<file path="src/rtl/spi_pkg.sv">
// Shared definitions for the serial peripheral link initiator: frame FSM
// states, default sizing constants and the counter width helper.
package spi_pkg;

    localparam int W_DEFAULT           = 8;
    localparam int HALF_PERIOD_DEFAULT = 4;

    // Frame sequencer states. LEAD/HIGH/LOW/TRAIL each last one SCLK
    // half-period; FINISH is a single-cycle completion strobe.
    typedef enum logic [2:0] {
        IDLE   = 3'd0,
        LEAD   = 3'd1,
        HIGH   = 3'd2,
        LOW    = 3'd3,
        TRAIL  = 3'd4,
        FINISH = 3'd5
    } spi_state_t;

    // Width that holds both the bit index (0..w-1) and the phase index
    // (0..hp-1). Never narrower than one bit.
    function automatic int cnt_width(input int w, input int hp);
        int m;
        m = 2;
        if (w > m) begin
            m = w;
        end else begin
            m = m;
        end
        if (hp > m) begin
            m = hp;
        end else begin
            m = m;
        end
        return $clog2(m);
    endfunction

endpackage

</file>
<file path="src/rtl/spi_phase_timer.sv">
// Half-period down-counter. A load restarts the count at HALF_PERIOD-1;
// expire is high during the last cycle of the half-period (count at zero).
// Both the count and the expire flag are registers, so expire is glitch-free.
module spi_phase_timer
    import spi_pkg::*;
#(
    parameter int HALF_PERIOD = HALF_PERIOD_DEFAULT,
    parameter int CW          = cnt_width(2, HALF_PERIOD)
) (
    input  logic clk,
    input  logic reset,
    input  logic load,
    output logic expire
);

    localparam logic [CW-1:0] RELOAD = CW'(HALF_PERIOD - 1);
    localparam logic [CW-1:0] ZERO   = CW'(0);
    localparam logic [CW-1:0] ONE    = CW'(1);

    logic [CW-1:0] count_r;
    logic [CW-1:0] count_next_s;
    logic          expire_r;

    // Next count: reload on request, otherwise count down and park at zero.
    always_comb begin
        count_next_s = count_r;
        if (load) begin
            count_next_s = RELOAD;
        end else if (count_r != ZERO) begin
            count_next_s = count_r - ONE;
        end else begin
            count_next_s = count_r;
        end
    end

    // Count register and its registered zero flag.
    always_ff @(posedge clk) begin
        if (reset) begin
            count_r  <= ZERO;
            expire_r <= 1'b1;
        end else begin
            count_r  <= count_next_s;
            expire_r <= (count_next_s == ZERO);
        end
    end

    assign expire = expire_r;

endmodule

</file>
<file path="src/rtl/spi_frame_master.sv">
// Mode-0 serial link initiator. Sends a W-bit word MSB-first on mosi while
// capturing W bits from miso, framed by an active-low chip select. Every
// output is a register so the peripheral sees clean, glitch-free edges.
module spi_frame_master
    import spi_pkg::*;
#(
    parameter int W           = W_DEFAULT,
    parameter int HALF_PERIOD = HALF_PERIOD_DEFAULT
) (
    input  logic         clk,
    input  logic         reset,
    input  logic         start,
    input  logic [W-1:0] tx_data,
    output logic         busy,
    output logic         done,
    output logic [W-1:0] rx_data,
    output logic         sclk,
    output logic         cs_n,
    output logic         mosi,
    input  logic         miso
);

    localparam int            CW       = cnt_width(W, HALF_PERIOD);
    localparam logic [CW-1:0] BIT_ZERO = CW'(0);
    localparam logic [CW-1:0] BIT_ONE  = CW'(1);
    localparam logic [CW-1:0] BIT_LAST = CW'(W - 1);

    spi_state_t     state_r;
    logic [W-1:0]   shift_r;
    logic           miso_bit_r;
    logic [CW-1:0]  bit_cnt_r;
    logic           sclk_r;
    logic           cs_n_r;
    logic           mosi_r;
    logic           busy_r;
    logic           done_r;
    logic [W-1:0]   rx_data_r;
    logic           load_s;
    logic           expire_s;

    // Restart the half-period timer whenever a timed state is entered.
    always_comb begin
        load_s = 1'b0;
        case (state_r)
            IDLE:    load_s = start;
            LEAD:    load_s = expire_s;
            HIGH:    load_s = expire_s;
            LOW:     load_s = expire_s;
            TRAIL:   load_s = 1'b0;
            FINISH:  load_s = 1'b0;
            default: load_s = 1'b0;
        endcase
    end

    spi_phase_timer #(
        .HALF_PERIOD (HALF_PERIOD),
        .CW          (CW)
    ) u_phase_timer (
        .clk    (clk),
        .reset  (reset),
        .load   (load_s),
        .expire (expire_s)
    );

    // Frame sequencer with shift register, bit counter and registered pins.
    // The miso sample taken on each rising sclk edge is parked in miso_bit_r
    // and enters the shift register on the following shift, so the transmit
    // bits still waiting in the low end are never overwritten.
    always_ff @(posedge clk) begin
        if (reset) begin
            state_r    <= IDLE;
            shift_r    <= {W{1'b0}};
            miso_bit_r <= 1'b0;
            bit_cnt_r  <= BIT_ZERO;
            sclk_r     <= 1'b0;
            cs_n_r     <= 1'b1;
            mosi_r     <= 1'b0;
            busy_r     <= 1'b0;
            done_r     <= 1'b0;
            rx_data_r  <= {W{1'b0}};
        end else begin
            case (state_r)
                IDLE: begin
                    done_r <= 1'b0;
                    if (start) begin
                        shift_r   <= tx_data;
                        mosi_r    <= tx_data[W-1];
                        bit_cnt_r <= BIT_ZERO;
                        cs_n_r    <= 1'b0;
                        busy_r    <= 1'b1;
                        state_r   <= LEAD;
                    end else begin
                        state_r   <= IDLE;
                    end
                end
                LEAD: begin
                    if (expire_s) begin
                        sclk_r     <= 1'b1;
                        miso_bit_r <= miso;
                        state_r    <= HIGH;
                    end else begin
                        state_r    <= LEAD;
                    end
                end
                HIGH: begin
                    if (expire_s) begin
                        sclk_r <= 1'b0;
                        if (bit_cnt_r == BIT_LAST) begin
                            state_r   <= TRAIL;
                        end else begin
                            bit_cnt_r <= bit_cnt_r + BIT_ONE;
                            shift_r   <= {shift_r[W-2:0], miso_bit_r};
                            mosi_r    <= shift_r[W-2];
                            state_r   <= LOW;
                        end
                    end else begin
                        state_r <= HIGH;
                    end
                end
                LOW: begin
                    if (expire_s) begin
                        sclk_r     <= 1'b1;
                        miso_bit_r <= miso;
                        state_r    <= HIGH;
                    end else begin
                        state_r    <= LOW;
                    end
                end
                TRAIL: begin
                    if (expire_s) begin
                        cs_n_r    <= 1'b1;
                        busy_r    <= 1'b0;
                        done_r    <= 1'b1;
                        mosi_r    <= 1'b0;
                        rx_data_r <= {shift_r[W-2:0], miso_bit_r};
                        state_r   <= FINISH;
                    end else begin
                        state_r   <= TRAIL;
                    end
                end
                FINISH: begin
                    done_r  <= 1'b0;
                    state_r <= IDLE;
                end
                default: begin
                    sclk_r  <= 1'b0;
                    cs_n_r  <= 1'b1;
                    mosi_r  <= 1'b0;
                    busy_r  <= 1'b0;
                    done_r  <= 1'b0;
                    state_r <= IDLE;
                end
            endcase
        end
    end

    assign busy    = busy_r;
    assign done    = done_r;
    assign rx_data = rx_data_r;
    assign sclk    = sclk_r;
    assign cs_n    = cs_n_r;
    assign mosi    = mosi_r;

endmodule

</file>
<file path="config.mk">
export PLATFORM = ihp-sg13g2
export DESIGN_NAME = spi_frame_master
export DESIGN_NICKNAME = d
export VERILOG_FILES = /design/src/rtl/spi_pkg.sv /design/src/rtl/spi_phase_timer.sv /design/src/rtl/spi_frame_master.sv
export SDC_FILE = /design/constraint.sdc
export NUM_CORES = 1
export LEC_CHECK = 0
export BUFFER_PORTS_ARGS = -buffer_cell sg13g2_buf_2
export CAP_MARGIN = 20
export CORE_MARGIN = 20
export CORE_UTILIZATION = 61
export CTS_CLUSTER_SIZE = 6
export DETAILED_ROUTE_END_ITERATION = 10
export GPL_TIMING_DRIVEN = 0
export PLACE_DENSITY = 0.95
export SYNTH_ARGS = -nofsm -noshare
export SYNTH_HDL_FRONTEND = slang
export SYNTH_SLANG_ARGS = --single-unit
</file>
<file path="constraint.sdc">
create_clock -name clk -period 2.9 [get_ports clk]
set_input_delay 0.29 -clock clk [delete_from_list [all_inputs] [get_ports clk]]
set_output_delay 0.29 -clock clk [all_outputs]
set_load 0.005 [all_outputs]
</file>
==> results of run 1 <==
-- area by class of cell --
cell class | count | area (um^2)
Sequential cell | 31 | 1520
Multi-Input combinational cell | 122 | 1180
Fill cell | 181 | 887
Timing Repair Buffer | 36 | 305
Tie cell | 31 | 225
Buffer | 11 | 147
Clock buffer | 9 | 81.6
Inverter | 5 | 27.2
Clock inverter | 1 | 5.44
-- kinds of logic (layout without fill, tap and decap cells) --
group | count (synthesis) | after routing | synth area share (%)
and+or+nand+nor | 73 | 73 | 22.8
buffers and inverters | 16 | 62 | 6.04
DFF | 31 | 31 | 52.7
xor gates and xnor gates | 1 | 1 | 0.503
muxes | 2 | 2 | 1.26
AOI/OAI and AO/OA | 46 | 46 | 16.5
other | 1 | 31 | 0.252
-- power by group --
group          internal [W]  switching, W
clock             0.0000616     0.0000910
sequential         0.000610     0.0000133
combinational     0.0000430     0.0000633
total              0.000715      0.000168
-- metal layers --
metal | track usage [%] | up-vias | part of all wire (%)
Metal1 | - | 740 | -
Metal2 | 18.0 | 662 | 49
Metal3 | 10.1 | 88 | 41
Metal4 | 1.09 | 5 | 8.8
Metal5 | 0 | - | 0.53
-- stage by stage --
stage	area, um^2	std cells	total power [W]
after floorplan	3100	200	0.000697
after global placement	3320	224	0.000722
after detailed placement	3410	236	0.000734
after CTS	3490	246	0.000883
after global routing	3490	246	0.000915
final	3490	246	0.000882
-- worst max-delay path, stage by stage, from the launching register on --
cell and delay (ns):
dfrbpq_1 0.18, buf_4 0.09, buf_1 0.17, nor2b_1 0.12, nand3_1 0.06, buf_2 0.08
buf_1 0.17, nand2_2 0.19, a221oi_1 0.19
-- state kept, by name (all words and copies together), names as in the netlist --
name / cells
bit_cnt_r: 3
busy: 1
cs_n: 1
done: 1
miso_bit_r: 1
mosi: 1
rx_data: 8
sclk: 1
shift_r: 7
state_r: 3
u_phase_timer.count_r: 3
u_phase_timer.expire: 1
-- cell usage in the layout, fill, tap and decap left out --
cell type / Yosys / routed
nand3b_1: 1 / 1
nand4_1: 1 / 1
nand2_2: 1 / 1
nor2b_1: 4 / 4
nand2_1: 21 / 21
a21oi_1: 26 / 26
or2_1: 1 / 1
nor2_2: 2 / 2
and3_1: 8 / 8
tiehi: 1 / 31
a221oi_1: 7 / 7
buf_4: 1 / 1
nor4_1: 1 / 1
a21o_1: 4 / 4
buf_2: 3 / 36
nand3_1: 7 / 7
buf_1: 5 / 17
nor4_2: 1 / 1
o21ai_1: 6 / 6
nand2b_1: 4 / 4
dfrbpq_1: 31 / 31
xnor2_1: 1 / 1
mux2_1: 2 / 2
and2_1: 5 / 5
nor2_1: 12 / 12
inv_1: 5 / 6
buf_8: 1 / 1
a22oi_1: 3 / 3
nor3_1: 4 / 4
buf_16: 1 / 1
-- worst max path at each step --
stage                                startpoint                 endpoint  slack, ns  depth (start not counted)
after floorplan                           start  shift_r[0]$_SDFFE_PP0P_       1.96                          4
after global placement                    start  shift_r[2]$_SDFFE_PP0P_       1.69                          5
after detailed placement  state_r[0]$_SDFF_PP0_  shift_r[6]$_SDFFE_PP0P_       1.55                          8
after CTS                 state_r[0]$_SDFF_PP0_  shift_r[6]$_SDFFE_PP0P_       1.52                          8
after global routing      state_r[0]$_SDFF_PP0_  shift_r[6]$_SDFFE_PP0P_       1.38                          8
final                     state_r[0]$_SDFF_PP0_  shift_r[6]$_SDFFE_PP0P_       1.49                          8
==> impl_metrics.json, run 1 <==
{
  "crit_arrival_ns": 1.49,
  "cts-resized-gates": 0,
  "utilization_pct": 79.7,
  "crit_fanout": 8,
  "worstSetupStartpointType": "register",
  "drt-initial-drc-count": 154,
  "cts_made_buffers": 9,
  "nets": 259,
  "io_buffers": 24,
  "area_growth_pct": 21.1,
  "grt_max_degree": 9,
  "ant_nets": 0,
  "metal2_length_um": 2820,
  "dieArea_mm2": 0.0118,
  "drv_fanout": 0,
  "ys_seq_elements": 31,
  "wl_per_cell_um": 23.2,
  "reg2reg_from": "state_r[0]$_SDFF_PP0_",
  "clk_latency_ns": 0.24,
  "seq_area_frac_synth_pct": 52.7,
  "pin_count": 25,
  "hold_class": "input port to register",
  "grt_pass1_wl_um": 9010,
  "drive_above_1_share_pct": 17.5,
  "leakage_nw": 75.8,
  "min_period_ns": 1.41,
  "antenna_found_initial": 0,
  "powerDensity_mw_per_mm2": 253,
  "core_mm2": 0.00438,
  "n_tap_cell": 0,
  "worst_pin_slew_ns": 0.220,
  "fin_crit_sh_pct": 48.7,
  "n_antenna_cell": 0,
  "cts_setup_buffers": 0,
  "skew_ns": 0.0100,
  "ir_drop_v": 0.00126,
  "maxCapViolCount": 0,
  "drt_wl_total_um": 5710,
  "synth_area_leaders": "dfrbpq_1 (53%), a21oi_1 (8.2%), nand2_1 (5.3%)",
  "ctsLongestPathBuffers": 2,
  "gr-usage-all-layers_pct": 7.01,
  "crit_type": "register to register",
  "initial_core_util_pct": 65.8,
  "gp_congestion": 0.512,
  "vias": 1495,
  "hold_ws_ns": 0.231,
  "netlist_area_mm2": 0.00288,
  "grt-ovfl-total": 0,
  "finalSetupViolCount": 0,
  "syn-instance-count": 170,
  "clkTransAtPathRegs_ns": 0.05,
  "finalSetupTns_ns": 0,
  "fin_ws_ns": 1.49,
  "r2r-end": "shift_r[6]$_SDFFE_PP0P_",
  "synth_flop_cell": "dfrbpq_1",
  "dpl.hpwl_um": 4580,
  "synth_top_cell_area_share_pct": 52.7,
  "synth_top_area_cell": "dfrbpq_1",
  "reg2reg_slack_ns": 1.49,
  "fmax_mhz": 708,
  "report.final.slew_viol_count": 0,
  "routed-wl-metal3_um": 2360,
  "ys_warn_count": 1,
  "die_y_um": 109,
  "root_buffer": "buf_2",
  "rows": 17,
  "cts_tree": "built",
  "syn_avg_cell_area_um2": 17.0,
  "htree_num_levels": 3,
  "firstDrtPassIters": 4,
  "grt_pass1_vias": 1453,
  "drc": 0,
  "whs_endpoint": "miso_bit_r$_SDFFE_PP0P_",
  "slew_headroom_pct": 91.2,
  "cts-hold-fix-buffers": 0,
  "via_per_inst": 6.08,
  "wl_metal4_um": 501,
  "rsz0062_at_grt": "no",
  "cp-end-kind": "register",
  "post-place-ws_ns": 1.55,
  "required_ns": 2.98,
  "cts_num_sinks": 31,
  "die_x_um": 109,
  "status": "complete, no violations",
  "min_path_cells": 3,
  "reg2reg_depth": 8,
  "synth.most_common_cell": "dfrbpq_1",
  "min_from": "miso",
  "hold_violations": 0,
  "ys_types": 30,
  "netlist_top_cells_count": "dfrbpq_1 (31), a21oi_1 (26), nand2_1 (21)"
}
(Power assumes the default switching activity.)
==> run 2: changes to the inputs <==
Settings changed: ABC_AREA set to 1, CORE_UTILIZATION 61 to 56, PLACE_DENSITY 0.95 to 0.89.
Clock period 2.9 ns to 1.3 ns, I/O delays scaled along.
==> run 2 against run 1 <==
Flip-flop and latch count unchanged. Clock-buffer cell count unchanged. Sequential power increased by 130%. Critical endpoint is now cs_n$_SDFFE_PP1P_.
==> impl_metrics.json, run 2 <==
{
  "ctsLongestPathBuffers": 2,
  "largest_reg_flops": 8,
  "crit_fanout": 8,
  "clkTransAtPathRegs_ns": 0.04,
  "min_period_ns": 1.20,
  "startpoint": "state_r[2]$_SDFF_PP0_",
  "die_y_um": 111,
  "rsz0062_at_grt": "no",
  "report.final.slew_viol_count": 0,
  "via_per_inst": 5.21,
  "cpMaxStageDelayCell": "dfrbpq_2",
  "seq_area_frac_synth_pct": 53.6,
  "synth_area_leaders": "dfrbpq_1 (54%), a21oi_1 (9.0%), nand2_1 (8.2%)",
  "cp-end-kind": "register",
  "grt_max_degree": 9,
  "vias": 1395,
  "min_from": "reset",
  "io_buffers": 24,
  "pin_count": 25,
  "drt-initial-drc-count": 155,
  "dieArea_mm2": 0.0124,
  "cts_tree": "built",
  "firstDrtPassIters": 4,
  "path_cells": "inv_2, buf_2, nand3_1, buf_2, buf_4, buf_2, buf_4, nand3_1, nand2_1, nand3_1",
  "status": "complete, no violations",
  "rows": 18,
  "fillers": 246,
  "slew_headroom_pct": 90.5,
  "gr-usage-all-layers_pct": 6.07,
  "fin_crit_sh_pct": 92.5,
  "hold_ws_ns": 0.0801,
  "required_ns": 1.39,
  "worstSetupStartpointType": "register",
  "worst_pin_slew_ns": 0.239,
  "antenna_found_initial": 0,
  "root_buffer": "buf_4",
  "cp_num_cells": 10,
  "final_cell_mix": "nand2_1 (32), tiehi (31), buf_2 (30), dfrbpq_1 (30), nor2_1 (29)",
  "grt_pass1_wl_um": 8040,
  "maxCapViolCount": 0,
  "dpl.hpwl_um": 3920,
  "utilization_pct": 73.7,
  "synth_top_area_cell": "dfrbpq_1",
  "ys_warn_count": 1,
  "drive_above_1_share_pct": 19.8,
  "grt_pass1_vias": 1382,
  "drc": 0,
  "syn_avg_cell_area_um2": 14.8,
  "crit_family": "buffers and inverters",
  "n_tap_cell": 0,
  "critical-path-max-stage-delay_ns": 0.22,
  "min_path_cells": 2,
  "nets": 281,
  "powerDensity_mw_per_mm2": 616,
  "htree_num_levels": 3,
  "cts-hold-fix-buffers": 0,
  "hold_violations": 0,
  "cts_num_sinks": 31,
  "area_growth_pct": 24.8,
  "syn-instance-count": 192,
  "finalSetupTns_ns": 0,
  "reg2reg_from": "state_r[2]$_SDFF_PP0_",
  "drt_wl_total_um": 5060,
  "core_mm2": 0.00480,
  "wl_per_cell_um": 18.9,
  "skew_ns": 0.00392,
  "ant_nets": 0,
  "ys_types": 23,
  "crit_type": "register to register",
  "hold_class": "input port to register",
  "cts_made_buffers": 9,
  "final_common_cell": "nand2_1",
  "die_x_um": 111,
  "initial_core_util_pct": 59.1,
  "fmax_mhz": 831,
  "crit_arrival_ns": 1.29,
  "netlist_area_mm2": 0.00284,
  "crit_buf_inv": 6,
  "reg2reg_depth": 10,
  "leakage_nw": 92.9,
  "synth_flop_cell": "dfrbpq_1",
  "finalSetupViolCount": 0,
  "grt-ovfl-total": 0,
  "drv_fanout": 0,
  "n_antenna_cell": 0,
  "ir_drop_v": 0.00460,
  "synth_top_cell_area_share_pct": 53.6,
  "ys_seq_elements": 31,
  "synth.most_common_cell": "nand2_1",
  "clk_latency_ns": 0.22,
  "netlist_top_cells_count": "nand2_1 (32), dfrbpq_1 (31), nor2_1 (29)",
  "gp_congestion": 0.469
}
==> run 2: changes by cell type after synthesis, moves of 4 or more <==
cell and change:
inv_1 +14, a221oi_1 -6, a21o_1 -4, nor2_1 +17, and2_1 -5, nand2_1 +11, nand3_1 +8, o21ai_1 +5
and3_1 -8
==> run 2: metal layers <==
| metal | share of wire [%] | wire, um | track usage [%] | up-vias |
|---|---|---|---|---|
| Metal5 | 0 | 0 | 0 | - |
| Metal4 | 3.8 | 194 | 0 | 0 |
| Metal3 | 39 | 1950 | 8.09 | 35 |
| Metal2 | 58 | 2920 | 17.5 | 592 |
| Metal1 | - | - | - | 768 |
==> run 2: logic make-up after synthesis <==
logic type / synth area share, %
simple gates: 26.2
compound gates: 13.5
other cells: 0.256
flops: 53.6
buf+inv: 6.46
==> run 2: final cells by class <==
cell class | instances | area (um^2) | area share [%]
Clock inverter | 1 | 5.44 | 0.154
Clock buffer | 9 | 131 | 3.69
Tie cell | 31 | 225 | 6.36
Multi-Input combinational cell | 133 | 1140 | 32.3
Inverter | 21 | 118 | 3.33
Buffer | 6 | 65.3 | 1.85
Sequential cell | 31 | 1520 | 43.0
Timing Repair Buffer | 36 | 332 | 9.38
==> run 2: final timing paths <==
path                                             endpoint  slack [ns]
worst min register to register    rx_data[7]$_SDFFE_PP0P_        0.29
worst max-delay path                    cs_n$_SDFFE_PP1P_         0.1
worst max register to register          cs_n$_SDFFE_PP1P_         0.1
worst min-delay path            bit_cnt_r[1]$_SDFFE_PP0P_        0.08
==> run 2: where the power goes <==
part           internal [W]  total [W]  switching [W]
sequential          0.00139    0.00142      0.0000352
clock              0.000255   0.000469       0.000215
combinational      0.000119   0.000286       0.000167
total               0.00176    0.00218       0.000417
==> run 2: what timing repair did <==
item                       4_1_cts  5_1_grt
pin swaps                        2        3
hold endpoints to repair         0        0
setup buffers                    2        2
setup endpoints to repair       13       14
cloned                           0        0
gates resized for setup          5        7
==> run 2: stage by stage <==
stage | worst slack (ns) | cell area (um^2) | std cells | power, W
finish | 0.0971 | 3540 | 268 | 0.00218
global route | 0.00230 | 3540 | 268 | 0.00227
CTS | 0.00601 | 3490 | 266 | 0.00218
detailed placement | -0.249 | 3330 | 254 | 0.00170
global placement | 0.125 | 3270 | 246 | 0.00169
floorplan | 0.337 | 3050 | 222 | 0.00162
